===== src/rtl/mc_ctrl.sv =====
// Multi-cycle main controller for the MIPS-subset datapath.
// Sequences IF/ID/EXE/MEM/WB with a memory ready handshake; outputs are combinational from state and inputs.
module mc_ctrl (
    input  logic       clk,
    input  logic       rst,
    input  logic [5:0] op,
    input  logic [5:0] funct,
    input  logic       zero,
    input  logic       mem_ready,
    output logic       pc_we,
    output logic       ir_we,
    output logic       reg_we,
    output logic       mem_re,
    output logic       mem_we,
    output logic       alu_src_a,
    output logic [1:0] alu_src_b,
    output logic       ext_zero,
    output logic       reg_dst,
    output logic       mem_to_reg,
    output logic [1:0] pc_src,
    output logic [2:0] ALUctr,
    output logic       instr_done,
    output logic       illegal,
    output logic [2:0] state
);

    localparam int unsigned SW = 3;

    localparam logic [5:0] OP_R    = 6'b000000;
    localparam logic [5:0] OP_LW   = 6'b100011;
    localparam logic [5:0] OP_SW   = 6'b101011;
    localparam logic [5:0] OP_BEQ  = 6'b000100;
    localparam logic [5:0] OP_ADDI = 6'b001000;
    localparam logic [5:0] OP_ORI  = 6'b001101;
    localparam logic [5:0] OP_J    = 6'b000010;

    localparam logic [5:0] FN_ADD = 6'b100000;
    localparam logic [5:0] FN_SUB = 6'b100010;
    localparam logic [5:0] FN_AND = 6'b100100;
    localparam logic [5:0] FN_OR  = 6'b100101;
    localparam logic [5:0] FN_SLT = 6'b101010;

    localparam logic [2:0] ALU_AND = 3'b000;
    localparam logic [2:0] ALU_OR  = 3'b001;
    localparam logic [2:0] ALU_ADD = 3'b010;
    localparam logic [2:0] ALU_SUB = 3'b110;
    localparam logic [2:0] ALU_SLT = 3'b111;

    localparam logic [1:0] B_REG  = 2'b00;
    localparam logic [1:0] B_FOUR = 2'b01;
    localparam logic [1:0] B_IMM  = 2'b10;
    localparam logic [1:0] B_BOFS = 2'b11;

    localparam logic [1:0] PC_ALU  = 2'b00;
    localparam logic [1:0] PC_BR   = 2'b01;
    localparam logic [1:0] PC_JUMP = 2'b10;

    typedef enum logic [SW-1:0] {
        S_IF  = 3'd0,
        S_ID  = 3'd1,
        S_EXE = 3'd2,
        S_MEM = 3'd3,
        S_WB  = 3'd4,
        S_ERR = 3'd7
    } state_t;

    state_t state_q;
    state_t state_d;

    logic       is_r;
    logic       is_lw;
    logic       is_sw;
    logic       is_beq;
    logic       is_addi;
    logic       is_ori;
    logic       is_j;
    logic       funct_ok;
    logic       legal;
    logic [2:0] alu_r;

    // Instruction decode shared by next-state and output logic
    always_comb begin
        is_r     = (op == OP_R);
        is_lw    = (op == OP_LW);
        is_sw    = (op == OP_SW);
        is_beq   = (op == OP_BEQ);
        is_addi  = (op == OP_ADDI);
        is_ori   = (op == OP_ORI);
        is_j     = (op == OP_J);
        funct_ok = 1'b1;
        alu_r    = ALU_ADD;
        case (funct)
            FN_ADD:  alu_r = ALU_ADD;
            FN_SUB:  alu_r = ALU_SUB;
            FN_AND:  alu_r = ALU_AND;
            FN_OR:   alu_r = ALU_OR;
            FN_SLT:  alu_r = ALU_SLT;
            default: funct_ok = 1'b0;
        endcase
        legal = (is_r && funct_ok) || is_lw || is_sw || is_beq
              || is_addi || is_ori || is_j;
    end

    // State register
    always_ff @(posedge clk) begin
        if (rst) begin
            state_q <= S_IF;
        end else begin
            state_q <= state_d;
        end
    end

    // Next-state logic
    always_comb begin
        state_d = state_q;
        case (state_q)
            S_IF: begin
                if (mem_ready) begin
                    state_d = S_ID;
                end
            end
            S_ID: begin
                if (!legal) begin
                    state_d = S_ERR;
                end else if (is_j) begin
                    state_d = S_IF;
                end else begin
                    state_d = S_EXE;
                end
            end
            S_EXE: begin
                // op is stable after ID; anything unexpected here is treated as an error
                if (!legal) begin
                    state_d = S_ERR;
                end else if (is_lw || is_sw) begin
                    state_d = S_MEM;
                end else if (is_beq) begin
                    state_d = S_IF;
                end else if (is_r || is_addi || is_ori) begin
                    state_d = S_WB;
                end else begin
                    state_d = S_ERR;
                end
            end
            S_MEM: begin
                if (!(is_lw || is_sw)) begin
                    state_d = S_ERR;
                end else if (mem_ready) begin
                    state_d = is_lw ? S_WB : S_IF;
                end
            end
            S_WB:    state_d = S_IF;
            S_ERR:   state_d = S_ERR;
            default: state_d = S_ERR;
        endcase
    end

    // Output logic
    always_comb begin
        pc_we      = 1'b0;
        ir_we      = 1'b0;
        reg_we     = 1'b0;
        mem_re     = 1'b0;
        mem_we     = 1'b0;
        alu_src_a  = 1'b0;
        alu_src_b  = B_REG;
        ext_zero   = 1'b0;
        reg_dst    = 1'b0;
        mem_to_reg = 1'b0;
        pc_src     = PC_ALU;
        ALUctr     = ALU_ADD;
        instr_done = 1'b0;
        illegal    = 1'b0;
        state      = SW'(state_q);

        case (state_q)
            S_IF: begin
                mem_re    = 1'b1;
                alu_src_b = B_FOUR;
                ir_we     = mem_ready;
                pc_we     = mem_ready;
            end
            S_ID: begin
                alu_src_b = B_BOFS;
                if (legal && is_j) begin
                    pc_we      = 1'b1;
                    pc_src     = PC_JUMP;
                    instr_done = 1'b1;
                end
            end
            S_EXE: begin
                if (legal) begin
                    if (is_r) begin
                        alu_src_a = 1'b1;
                        alu_src_b = B_REG;
                        ALUctr    = alu_r;
                    end else if (is_lw || is_sw || is_addi) begin
                        alu_src_a = 1'b1;
                        alu_src_b = B_IMM;
                    end else if (is_ori) begin
                        alu_src_a = 1'b1;
                        alu_src_b = B_IMM;
                        ext_zero  = 1'b1;
                        ALUctr    = ALU_OR;
                    end else if (is_beq) begin
                        alu_src_a  = 1'b1;
                        alu_src_b  = B_REG;
                        ALUctr     = ALU_SUB;
                        pc_src     = PC_BR;
                        pc_we      = zero;
                        instr_done = 1'b1;
                    end
                end
            end
            S_MEM: begin
                if (is_lw) begin
                    mem_re = 1'b1;
                end else if (is_sw) begin
                    mem_we     = 1'b1;
                    instr_done = mem_ready;
                end
            end
            S_WB: begin
                reg_we     = 1'b1;
                instr_done = 1'b1;
                reg_dst    = is_r;
                mem_to_reg = is_lw;
            end
            S_ERR: begin
                illegal = 1'b1;
            end
            default: begin
                illegal = 1'b0;
            end
        endcase

        // Reset abandons any in-flight instruction without a partial write
        if (rst) begin
            pc_we      = 1'b0;
            ir_we      = 1'b0;
            reg_we     = 1'b0;
            mem_re     = 1'b0;
            mem_we     = 1'b0;
            alu_src_a  = 1'b0;
            alu_src_b  = B_REG;
            ext_zero   = 1'b0;
            reg_dst    = 1'b0;
            mem_to_reg = 1'b0;
            pc_src     = PC_ALU;
            ALUctr     = ALU_ADD;
            instr_done = 1'b0;
            illegal    = 1'b0;
            state      = SW'(S_IF);
        end
    end

endmodule


===== config.mk =====
export PLATFORM = ihp-sg13g2
export DESIGN_NAME = mc_ctrl
export DESIGN_NICKNAME = d
export VERILOG_FILES = /design/src/rtl/mc_ctrl.sv
export SDC_FILE = /design/constraint.sdc
export NUM_CORES = 1
export LEC_CHECK = 0
export BUFFER_PORTS_ARGS = -buffer_cell sg13g2_buf_2
export CAP_MARGIN = 25
export CELL_PAD_IN_SITES_DETAIL_PLACEMENT = 1
export CELL_PAD_IN_SITES_GLOBAL_PLACEMENT = 2
export CORE_MARGIN = 18
export CORE_UTILIZATION = 29
export CTS_BUF_LIST = sg13g2_buf_4
export DETAILED_ROUTE_END_ITERATION = 7
export GPL_TIMING_DRIVEN = 1
export PLACE_DENSITY_LB_ADDON = 0.15
export SETUP_SLACK_MARGIN = 0.02
export SYNTH_ARGS = -nofsm -noshare
export SYNTH_HDL_FRONTEND = slang
export SYNTH_SLANG_ARGS = --single-unit
export TNS_END_PERCENT = 10

===== constraint.sdc =====
create_clock -name clk -period 2 [get_ports clk]
set_input_delay 0.2 -clock clk [delete_from_list [all_inputs] [get_ports clk]]
set_output_delay 0.2 -clock clk [all_outputs]
set_load 0.02 [all_outputs]

===== ihp-sg13g2_excerpts/config.mk =====
# From ihp-sg13g2/config.mk (excerpt)
# The design's config.mk overrides what is set with ?=.
export DONT_USE_CELLS += \
sg13g2_lgcp_1 \
sg13g2_sighold \
sg13g2_slgcp_1 \
sg13g2_dfrbp_2
export CORE_MARGIN ?= 17.5
export PLACE_DENSITY ?= 0.65
export MIN_ROUTING_LAYER    ?= Metal2
export MAX_ROUTING_LAYER    ?= Metal5

===== ihp-sg13g2_excerpts/tech.lef =====
# From ihp-sg13g2/lef/sg13g2_tech.lef (excerpt)
LAYER Metal1
  TYPE ROUTING ;
  DIRECTION HORIZONTAL ;
  PITCH 0.42 ;
  WIDTH 0.16 ;
END Metal1
LAYER Metal2
  TYPE ROUTING ;
  DIRECTION VERTICAL ;
  PITCH 0.48 ;
  WIDTH 0.20 ;
END Metal2
LAYER Metal3
  TYPE ROUTING ;
  DIRECTION HORIZONTAL ;
  PITCH 0.42 ;
  WIDTH 0.20 ;
END Metal3
LAYER Metal4
  TYPE ROUTING ;
  DIRECTION VERTICAL ;
  PITCH 0.48 ;
  WIDTH 0.20 ;
END Metal4
LAYER Metal5
  TYPE ROUTING ;
  DIRECTION HORIZONTAL ;
  PITCH 0.42 ;
  WIDTH 0.20 ;
END Metal5
# From ihp-sg13g2/lef/sg13g2_stdcell.lef (excerpt)
SITE CoreSite
  CLASS CORE ;
  SIZE 0.48 BY 3.78 ;
END CoreSite

===== ihp-sg13g2_excerpts/setRC.tcl =====
# From ihp-sg13g2/setRC.tcl (excerpt)
# Resistance in kohm and capacitance in pF, per um of wire. Final timing uses extracted values instead.
set_layer_rc -layer Metal2 -resistance 2.53519E-03 -capacitance 1.69121E-04
set_layer_rc -layer Metal3 -resistance 1.54329E-03 -capacitance 1.82832E-04
set_layer_rc -layer Metal4 -resistance 6.31424E-04 -capacitance 1.66454E-04
set_layer_rc -layer Metal5 -resistance 6.84051E-04 -capacitance 8.57431E-05
set_wire_rc -signal -resistance 2.07259E-03 -capacitance 1.73072E-04
set_wire_rc -clock -resistance 2.48603E-03 -capacitance 1.44812E-04

===== ihp-sg13g2_excerpts/cells.lib =====
/* Excerpt of the cell library that the flow read, with its values unchanged. It holds, for a
   selection of cell families, the type with the most total area after synthesis of run 1. It also
   covers part of the worst setup path after layout of run 1. Delay tables are given for some arcs
   of that path. Further tables are examples, with their first few index points only. Other cells,
   attributes and tables are omitted. */
/* ihp-sg13g2/lib/sg13g2_stdcell_typ_1p20V_25C.lib */
library (sg13g2_stdcell_typ_1p20V_25C) {
  delay_model : table_lookup;
  capacitive_load_unit (1,pf);
  leakage_power_unit : "1pW";
  time_unit : "1ns";
  voltage_unit : "1V";
  nom_temperature : 25;
  nom_voltage : 1.2;
  operating_conditions (sg13g2_stdcell_typ_1p20V_25C) {
    process : 1;
    temperature : 25;
    voltage : 1.2;
  }
  power_lut_template (POWER_7x7ds1) {
    variable_1 : input_transition_time;
    variable_2 : total_output_net_capacitance;
  }
  lu_table_template (TIMING_DELAY_7x7ds1) {
    variable_1 : input_net_transition;
    variable_2 : total_output_net_capacitance;
  }
  power_lut_template (passive_POWER_7x1ds1) {
    variable_1 : input_transition_time;
  }
  cell (sg13g2_buf_2) {
    area : 9.072;
    pin (X) {
      direction : "output";
      function : "A";
      max_capacitance : 0.6;
      timing () {
        related_pin : "A";
        timing_sense : positive_unate;
        timing_type : combinational;
        cell_rise (TIMING_DELAY_7x7ds1) {
          index_1 ("0.0186, 0.0966, 0.174, 0.3294, 0.6408, 1.263, 2.5074");
          index_2 ("0.001, 0.0468, 0.078, 0.1296, 0.216, 0.36, 0.6");
          values ( \
            "0.0560683, 0.126202, 0.169967, 0.241918, 0.362315, 0.562233, 0.895548", \
            "0.0935084, 0.164723, 0.20844, 0.280341, 0.400506, 0.601202, 0.934418", \
            "0.117733, 0.190429, 0.234213, 0.306203, 0.42641, 0.626761, 0.960431", \
            "0.152792, 0.229717, 0.272788, 0.344359, 0.46425, 0.664215, 0.997503", \
            "0.200937, 0.287749, 0.330368, 0.401223, 0.520785, 0.719891, 1.05289", \
            "0.26609, 0.368462, 0.411913, 0.48229, 0.601108, 0.800279, 1.13212", \
            "0.354724, 0.48041, 0.528316, 0.600564, 0.719995, 0.917843, 1.24889" \
          );
        }
      }
    }
    pin (A) {
      direction : "input";
      capacitance : 0.00261926;
    }
  }
  cell (sg13g2_buf_8) {
    area : 23.5872;
    cell_leakage_power : 692.69;
    pin (X) {
      direction : "output";
      function : "A";
      max_capacitance : 2.4;
    }
    pin (A) {
      direction : "input";
      capacitance : 0.00856578;
    }
  }
  cell (sg13g2_dfrbpq_1) {
    area : 48.9888;
    cell_leakage_power : 510.516;
    pin (Q) {
      direction : "output";
      function : "IQ";
      max_capacitance : 0.3;
      timing () {
        related_pin : "CLK";
        timing_sense : non_unate;
        timing_type : rising_edge;
        cell_rise (TIMING_DELAY_7x7ds1) {
          index_1 ("0.0186, 0.0966, 0.174, 0.3294, 0.6408, 1.263, 2.5074");
          index_2 ("0.001, 0.0234, 0.039, 0.0648, 0.108, 0.18, 0.3");
          values ( \
            "0.156312, 0.221556, 0.264872, 0.336742, 0.456284, 0.655461, 0.98727", \
            "0.193883, 0.259702, 0.303134, 0.374646, 0.494267, 0.693571, 1.02603", \
            "0.219552, 0.28525, 0.328671, 0.400172, 0.519756, 0.718981, 1.05283", \
            "0.258003, 0.323679, 0.367198, 0.438686, 0.558207, 0.75734, 1.0894", \
            "0.313349, 0.378983, 0.422406, 0.494019, 0.613563, 0.812697, 1.14462", \
            "0.389671, 0.455303, 0.498808, 0.570266, 0.689911, 0.889149, 1.22102", \
            "0.492522, 0.55849, 0.601935, 0.673454, 0.793027, 0.992345, 1.32417" \
          );
        }
      }
    }
    pin (CLK) {
      direction : "input";
      capacitance : 0.00276968;
      internal_power () {
        rise_power (passive_POWER_7x1ds1) {
          index_1 ("0.0186, 0.0966, 0.174");
          values ( \
            "0.0110468, 0.0106605, 0.0106869" \
          );
        }
      }
    }
    pin (D) {
      direction : "input";
      capacitance : 0.00141962;
    }
    pin (RESET_B) {
      direction : "input";
      capacitance : 0.00508666;
    }
    ff (IQ,IQN) {
      clear : "RESET_B'";
      clocked_on : "CLK";
      next_state : "D";
    }
  }
  cell (sg13g2_nand2_1) {
    area : 7.2576;
    cell_leakage_power : 81.2456;
    pin (Y) {
      direction : "output";
      function : "!(A*B)";
      max_capacitance : 0.3;
      timing () {
        related_pin : "B";
        timing_sense : negative_unate;
        timing_type : combinational;
        cell_rise (TIMING_DELAY_7x7ds1) {
          index_1 ("0.0186, 0.0966, 0.174, 0.3294, 0.6408, 1.263, 2.5074");
          index_2 ("0.001, 0.0234, 0.039, 0.0648, 0.108, 0.18, 0.3");
          values ( \
            "0.0264791, 0.090237, 0.133536, 0.204924, 0.324401, 0.523744, 0.855106", \
            "0.0522366, 0.133473, 0.178013, 0.249646, 0.36911, 0.568743, 0.899858", \
            "0.0659379, 0.1681, 0.217453, 0.29175, 0.411651, 0.610547, 0.942475", \
            "0.0840519, 0.222351, 0.284003, 0.369849, 0.497313, 0.699015, 1.03054", \
            "0.106256, 0.301444, 0.384298, 0.495999, 0.649235, 0.869541, 1.20945", \
            "0.131124, 0.403961, 0.522651, 0.673976, 0.877915, 1.15026, 1.53505", \
            "0.154918, 0.530652, 0.699457, 0.919187, 1.20134, 1.57142, 2.06205" \
          );
        }
      }
    }
    pin (A) {
      direction : "input";
      capacitance : 0.00288593;
    }
    pin (B) {
      direction : "input";
      capacitance : 0.00297812;
    }
  }
  cell (sg13g2_nor2b_1) {
    area : 9.072;
    cell_leakage_power : 130.258;
    pin (Y) {
      direction : "output";
      function : "!(A+!B_N)";
      max_capacitance : 0.3;
      internal_power () {
        related_pin : "B_N";
        rise_power (POWER_7x7ds1) {
          index_1 ("0.0186, 0.0966, 0.174");
          index_2 ("0.001, 0.0234, 0.039");
          values ( \
            "0.00436584, 0.0045332, 0.00452125", \
            "0.00426615, 0.00448037, 0.00457411", \
            "0.00423278, 0.00442954, 0.00443637" \
          );
        }
      }
    }
    pin (A) {
      direction : "input";
      capacitance : 0.00292348;
    }
    pin (B_N) {
      direction : "input";
      capacitance : 0.00226593;
    }
  }
}

[Word-level counts from Yosys, hierarchy flattened]
Cells that the tools add are included.
Storage, ports and cells
  output and inout port bits: 21
  input port bits: 16
  flip-flop bits (word level): 3
Cells by class
  mux-type cells: 81
  equality and inequality tests: 18
  reductions and logical operators: 16
Operators by type and width (number)
  2-to-1 mux 1 bit: 49
  2-to-1 mux 3 bit: 16
  == test 6 bit (second input constant): 7
  2-to-1 mux 2 bit: 9
  case mux 3 bit (5 select lines): 1
  == test 6 x 4 -> 1 bit (second input constant): 2
  case mux 3 bit (4 select lines): 1
  logical OR 1 bit: 10
  == test 3 x 2 -> 1 bit (second input constant): 2
  == test 3 bit (second input constant): 2
  == test 6 x 2 -> 1 bit (second input constant): 1
  == test 6 x 3 -> 1 bit (second input constant): 1
  zero test 6 bit: 1
  case mux 2 bit (3 select lines): 1
  OR reduction 5 bit: 1
  case mux 1 bit (4 select lines): 1
  case mux 2 bit (2 select lines): 1
  == test 3 x 1 -> 1 bit (second input constant): 1
  zero test 3 bit: 1
  inequality test 3 bit (second input constant): 1
  case mux 1 bit (3 select lines): 1
  logical AND 1 bit: 2
  inequality test 2 bit (second input constant): 1
  case mux 1 bit (2 select lines): 1
  AND reduction 2 bit: 1

[Longest topological paths before layout]
Gate-level depths: netlist of run 1.
  depth after elaboration: 14
  mapped depth: 6

[Least setup slack after synthesis of run 1]
No wires, ideal clock.
  path kind: flip-flop to output port
  from: register state_q[1]
  to: output port ALUctr[0]
  setup slack: 675 ps
  cell stages (with the launch flop): 5
  arrival time: 1125 ps
  required time: 1800 ps
  cells stage by stage: dfrbpq_1 > nor2b_1 > nand2_1 > nor3_1 > or2_1
Between the ends
  longest elaborated chain between the ends: 3
Ends and longest elaborated chain
  start, declared: line 67  | state_t state_q;
  start signal, assigned: line 109  | state_q <= state_d;
  == test 3 x 2 -> 1 bit: line 176  | case (state_q)
  2-to-1 mux 3 bit: line 176
  2-to-1 mux 3 bit: line 238  | if (rst) begin
  end, declared: line 21  | output logic [2:0] ALUctr,
Every way passes these cells.

[Final worst setup path of run 1]
  from: register state_q[1]
  to: output port pc_we
Between the ends
  longest elaborated chain between the ends: 3
  elaborated cells between the ends (all ways): 5
Ends and longest elaborated chain
  == test 3 x 2 -> 1 bit (tied with other cells): line 176
  case mux 1 bit (3 select lines) *: line 176
  2-to-1 mux 1 bit *: line 238
  end, declared: line 10  | output logic pc_we,
Mark *: on every way between the ends. The rest lies on a longest branch, timed or not.

[Cells and area after synthesis of run 1, for the excerpt's cell types]
Cells by type
  dfrbpq_1: number 3, area of all instances 147.0 um^2
  nor2b_1: number 12, area of all instances 108.9 um^2
  buf_8: number 4, area of all instances 94.3 um^2
  nand2_1: number 11, area of all instances 79.8 um^2
  buf_2: number 2, area of all instances 18.1 um^2
  types not in the excerpt (25): number 88, area of all instances 863.6 um^2
  total: number 120, area of all instances 1311.7 um^2

[Slew, load and delay along the final worst setup path of run 1]
With extracted wires. A load is pins plus wire; the timer also models wire resistance, so a delay can differ from the table's value at that load.
Start of the path
  path kind: flip-flop to output port
  clock arrival at the launching flip-flop: 0.1514 ns
Arc by arc
  dfrbpq_1: arc CLK->Q, edge in and out rise->rise, wire delay to the input 0.0000 ns, slew at the input 0.0257 ns, fanout 7, load capacitance 0.0299 pF, arc delay 0.2428 ns, arrival at the output 0.3942 ns
  nor2b_1: arc B_N->Y, edge in and out rise->rise, wire delay to the input 0.0005 ns, slew at the input 0.1271 ns, fanout 3, load capacitance 0.0136 pF, arc delay 0.1879 ns, arrival at the output 0.5827 ns
  nand2_1: arc B->Y, edge in and out rise->fall, wire delay to the input 0.0001 ns, slew at the input 0.1312 ns, fanout 5, load capacitance 0.0240 pF, arc delay 0.1812 ns, arrival at the output 0.7640 ns
  nor4_2: arc C->Y, edge in and out fall->rise, wire delay to the input 0.0004 ns, slew at the input 0.1499 ns, fanout 4, load capacitance 0.0202 pF, arc delay 0.2447 ns, arrival at the output 1.0091 ns
  a21oi_1: arc A2->Y, edge in and out rise->fall, wire delay to the input 0.0003 ns, slew at the input 0.2276 ns, fanout 1, load capacitance 0.0047 pF, arc delay 0.1211 ns, arrival at the output 1.1305 ns
  nand2_1: arc B->Y, edge in and out fall->rise, wire delay to the input 0.0000 ns, slew at the input 0.0708 ns, fanout 1, load capacitance 0.0031 pF, arc delay 0.0509 ns, arrival at the output 1.1814 ns
  buf_2: arc A->X, edge in and out rise->rise, wire delay to the input 0.0000 ns, slew at the input 0.0488 ns, fanout 1, load capacitance 0.0227 pF, arc delay 0.1038 ns, arrival at the output 1.2853 ns
End of the path
  arrival time: 1.2856 ns
  required time: 1.8000 ns
  setup slack: 0.5144 ns

==> results of run 1 <==
report_power, final:
group	switching (uW)	internal, uW	total (uW)
clock	19.5	55.8	75.5
sequential	28.0	121	149
combinational	193	141	333
total	240	317	558
metal layers:
| layer | vias to the layer above | wire, um | GRT usage [%] | part of all wire, % |
|---|---|---|---|---|
| Metal5 | - | 0 | 0 | 0 |
| Metal3 | 4 | 1510 | 7.23 | 39 |
| Metal4 | 0 | 7 | 0 | 0.18 |
| Metal2 | 396 | 2370 | 14.2 | 61 |
| Metal1 | 494 | - | - | - |
stage by stage:
stage | cells | util (%) | area (um2)
2_1_floorplan | 122 | - | 1330
3_3_place_gp | 158 | 36.9 | 1580
3_5_place_dp | 158 | 36.9 | 1580
4_1_cts | 162 | 38.1 | 1630
5_1_grt | 162 | 38.1 | 1630
6_report | 162 | 38.1 | 1630
cell families after synthesis:
logic type                Yosys count
AOI/OAI and AO/OA                  19
xor gates and xnor gates            2
buffers and inverters              17
DFF                                 3
muxes                               1
other                               1
and+or+nand+nor                    77
critical path: stages (launching register included):
cell      delay, ns
dfrbpq_1       0.24
nor2b_1        0.19
nand2_1        0.18
nor4_2         0.24
a21oi_1        0.12
nand2_1        0.05
buf_2          0.10
layout make-up:
class                           instances  share of cell area, %
Timing Repair Buffer                   43                   23.1
Multi-Input combinational cell         99                   60.2
Clock inverter                          1                  0.333
Clock buffer                            3                   2.67
Inverter                               10                   3.33
Tie cell                                3                   1.33
Sequential cell                         3                   9.00
path summary, 6_finish.rpt:
path                            from                      end  slack [ns]  depth (start not counted)
max reg2reg  state_q[1]$_SDFFE_PP0P_  state_q[2]$_SDFFE_PP0P_        0.81                          6
min                              rst  state_q[0]$_SDFFE_PP0P_        0.34                          4
min reg2reg  state_q[2]$_SDFFE_PP0P_  state_q[2]$_SDFFE_PP0P_        0.50                          2
max          state_q[1]$_SDFFE_PP0P_                    pc_we        0.51                          6
cells in the mapped netlist, types with 3 or more instances:
cell      count  area [um2]
o21ai_1       6        54.4
a21oi_1       6        54.4
nor2b_1      12         109
inv_1        10        54.4
nor2_1       10        72.6
nand2_1      11        79.8
buf_8         4        94.3
nand3b_1      4        50.8
a221oi_1      4        58.1
nor4_1        3        32.7
nand3_1       3        27.2
nor3_1       12         109
or2_1         5        45.4
nand2b_1      8        72.6
dfrbpq_1      3         147
==> results.cfg, run 1 <==
[sta]
setup_violations = 0
final-max-slew-violation-count = 0
period_minus_slack_ns = 1.49
max-slew-margin-rel_pct = 89.4
drv_fanout = 0
worst_slack_ns = 0.514
holdWs_ns = 0.335
tightest_slew_ns = 0.267
hold_violations = 0
rsz0062_at_grt = false
fin_skew_ns = 0.000109
fin_crit_sh_pct = 74.3
fmax_mhz = 673
fin_setup_tns_ns = 0

[floorplanning]
fp.dieW_um = 103
tapCellCount = 0
start_util_pct = 30.6
rows = 17
io_pins = 37
die_height_um = 103
die_area_um2 = 10700
core_area_um2 = 4290

[power]
ir_drop_v = 0.00207
power_uw = 558
p_leak_uw = 0.154
p_per_area_nw_per_um2 = 341

[yosys]
synth_compound_area_share_pct = 15.3
ys_seq_area_share_pct = 11.2
synth-simple-area-share_pct = 56.0
ys_types = 30
synthCells = 120
synth_warnings = 1
synth_ff_type = dfrbpq_1
syn_area_per_cell_um2 = 10.9
ys_seq_elements = 3
syn_area_um2 = 1310
synthMuxAreaShare_pct = 1.38
synth-xor-area-share_pct = 2.21
synth_comb_area_leader = simple AND/OR/NAND/NOR gates

[global_routing]
grt_max_degree = 9
grt_pass1_vias = 991
grt.overflow.total = 0
grt_pass1_wl_um = 6260
track_usage_pct = 5.11
antenna_found_initial = 0

[detailed_routing]
avgRoutedWirePerCell_um = 24.0
route.detailed.drc = 0
vias_per_cell = 5.52
dr.first_iter.drc_count = 41
drtPass1Iterations = 4
routed_wl_um = 3890
routed-via-count = 894
ant_nets = 0

[layout]
reg_top3 = state_q (3)
areaGrowthSynthToFinish_pct = 24.5
nNetsFinal = 179
top_register = state_q
largest_reg_flops = 3
ff_latch_area_um2 = 147
layout_commonest_cell = buf_2
n_antenna_cell = 0
most-common-layout-cells = buf_2, nor3_1, nor2b_1
fillers = 361
drive_gt1_share_pct = 26.5
multi_input_area_um2 = 983

[cts]
root_buffer = buf_4
h-tree-depth = 1
ctsLongestPathBuffers = 2
cts_tree = done
cts_inserted_buffers = 3
clkSinkCount = 3
clk_pin_slew_ns = 0.03
cts_setup_buffers = 0
ctsResizeCount = 0
clk_latency_ns = 0.15
hold_buffers = 0

[worst_setup_path]
crit_arrival_ns = 1.29
critPathMaxFanout = 7
cp-start-kind = register
worstPathRequired_ns = 1.80
endpoint_kind = primary output
criticalPathCategory = reg2out

[run]
cap_violations = 0

[placement]
hpwl_um = 3380
numPortBuffers = 36
place_congestion = 0.471
pre_cts_ws_ns = 0.552

[worst_hold_path]
hold_path_class = in2reg

[outcome]
status = completed
No activity file was read; power rests on OpenSTA's default activity.
==> inputs of run 2 (changes only) <==
ABC_AREA = 1   (was not set)
CORE_UTILIZATION = 22   (was 29)
clock period = 1.35 ns   (was 2 ns; I/O delays follow)
==> results.cfg, run 2 <==
[worst_setup_path]
crit_path_max_incr_delay_ns = 0.19
worstPathRequired_ns = 1.22
path_delay_family = simple AND/OR/NAND/NOR gates
crit_chain = inv_2 > nor3_2 > buf_1 > nand4_1 > nand2b_1 > nand3b_1 > buf_2
crit_arrival_ns = 1.06
critPathMaxFanout = 6
cp_slowest_cell = dfrbpq_1
endpoint_kind = primary output
cp-start-kind = register
crit_cells = 7
ff2ff_path_depth = 10
critical_path_buf_inv_count = 3
criticalPathCategory = reg2out

[layout]
nNetsFinal = 173
largest_reg_flops = 3
drive_gt1_share_pct = 37.8
fin_util_pct = 31.4
areaGrowthSynthToFinish_pct = 37.7
fillers = 413
layout_commonest_cell = buf_2
reg_top3 = state_q (3)
n_antenna_cell = 0
final_area_um2 = 1500
top_register = state_q
most-common-layout-cells = buf_2, nor2_1, inv_1

[sta]
final-max-slew-violation-count = 0
rsz0062_at_grt = false
period_minus_slack_ns = 1.19
hold_violations = 0
setup_violations = 0
fin_setup_tns_ns = 0
fin_skew_ns = 0.000587
tightest_slew_ns = 0.318
fmax_mhz = 837
max-slew-margin-rel_pct = 87.3
drv_fanout = 0
fin_crit_sh_pct = 88.5

[floorplanning]
die_area_um2 = 11300
core_area_um2 = 4770
rows = 18
start_util_pct = 22.8
tapCellCount = 0
die_height_um = 106
fp.dieW_um = 106
io_pins = 37

[global_routing]
grt.overflow.total = 0
track_usage_pct = 4.30
grt_max_degree = 9
grt_pass1_wl_um = 5500
antenna_found_initial = 0
grt_pass1_vias = 921

[yosys]
yosysMostFrequentCell = nor2_1
synth.area.top_cells = nor2_1, dfrbpq_1, nand2_1, nand3_1, inv_1
synthCells = 112
yosysTopAreaCell = nor2_1
ys_seq_elements = 3
synth_ff_type = dfrbpq_1
ys_types = 21
synth_top_cell_area_share_pct = 14.0
syn_area_um2 = 1090
synth_warnings = 1
ys_seq_area_share_pct = 13.5
synthTopCellsByCount = nor2_1, inv_1, nand2_1
syn_area_per_cell_um2 = 9.72

[outcome]
status = completed

[power]
p_leak_uw = 0.191
p_per_area_nw_per_um2 = 470
power_uw = 705
ir_drop_v = 0.00353

[detailed_routing]
drtPass1Iterations = 2
routed-via-count = 802
route.detailed.drc = 0
routed_wl_um = 3410
dr.first_iter.drc_count = 29
avgRoutedWirePerCell_um = 21.9
ant_nets = 0
vias_per_cell = 5.14

[run]
cap_violations = 0

[cts]
h-tree-depth = 1
clk_latency_ns = 0.15
hold_buffers = 0
clk_pin_slew_ns = 0.03
clkSinkCount = 3
cts_tree = done
ctsLongestPathBuffers = 2
cts_inserted_buffers = 3
root_buffer = buf_4

[worst_hold_path]
min_delay_path_depth = 2
hold_path_class = in2reg

[placement]
place_congestion = 0.465
hpwl_um = 2990
numPortBuffers = 36
placed_area_um2 = 1420
-- run 2: final cells by class --
cell class	count	area, um2	area share [%]
Clock inverter	1	5.44	0.363
Tie cell	3	21.8	1.45
Inverter	16	90.7	6.05
Timing Repair Buffer	39	348	23.2
Multi-Input combinational cell	91	842	56.2
Sequential cell	3	147	9.81
Clock buffer	3	43.5	2.91
-- run 2: logic make-up after synthesis --
kind of cell           count (synthesis)  share of synthesized area (%)
buffers and inverters                 17                           9.50
AOI/OAI and AO/OA                      9                           8.00
and+or+nand+nor                       82                           68.3
DFF                                    3                           13.5
other                                  1                          0.667
-- run 2: final timing paths --
check | startpoint | endpoint | slack, ns
max | state_q[1]$_SDFFE_PP0P_ | ALUctr[0] | 0.16
min | rst | state_q[2]$_SDFFE_PP0P_ | 0.18
max reg2reg | state_q[0]$_SDFFE_PP0P_ | state_q[0]$_SDFFE_PP0P_ | 0.22
min reg2reg | state_q[0]$_SDFFE_PP0P_ | state_q[1]$_SDFFE_PP0P_ | 0.53
-- run 2: report_power, final --
part,switching (uW),internal [uW],total (uW)
clock,30.1,82.8,113
combinational,248,157,405
sequential,19.2,168,187
total,297,408,705
-- run 2: worst reg2reg max path, delay by kind of cell (launching register included) --
kind	cells	stage delay [ns]
simple gates	7	0.47
buf+inv	2	0.22
flops	1	0.20
compound gates	1	0.12
-- run 2: timing repair --
action                                  in CTS  in global routing
endpoints found under the setup margin       0                  4
hold endpoints to repair                     0                  0
setup buffers                                0                  2
resized for setup                            0                  3
-- run 2: metrics by stage --
step           setup WS, ns  instances  hold slack, ns
2_1_floorplan         0.251        114           0.194
5_1_grt              0.0330        156           0.189
3_5_place_dp          0.101        150           0.338
4_1_cts              0.0412        154           0.180
3_3_place_gp          0.117        150           0.342
6_report              0.156        156           0.175
-- run 2: routing by layer --
| layer | wire length [um] | vias to the layer above | share of wire, % | track usage [%] |
|---|---|---|---|---|
| Metal1 | - | 447 | - | - |
| Metal2 | 1830 | 355 | 54 | 10.7 |
| Metal3 | 1580 | 0 | 46 | 6.96 |
| Metal4 | 0 | 0 | 0 | 0 |
| Metal5 | 0 | - | 0 | 0 |
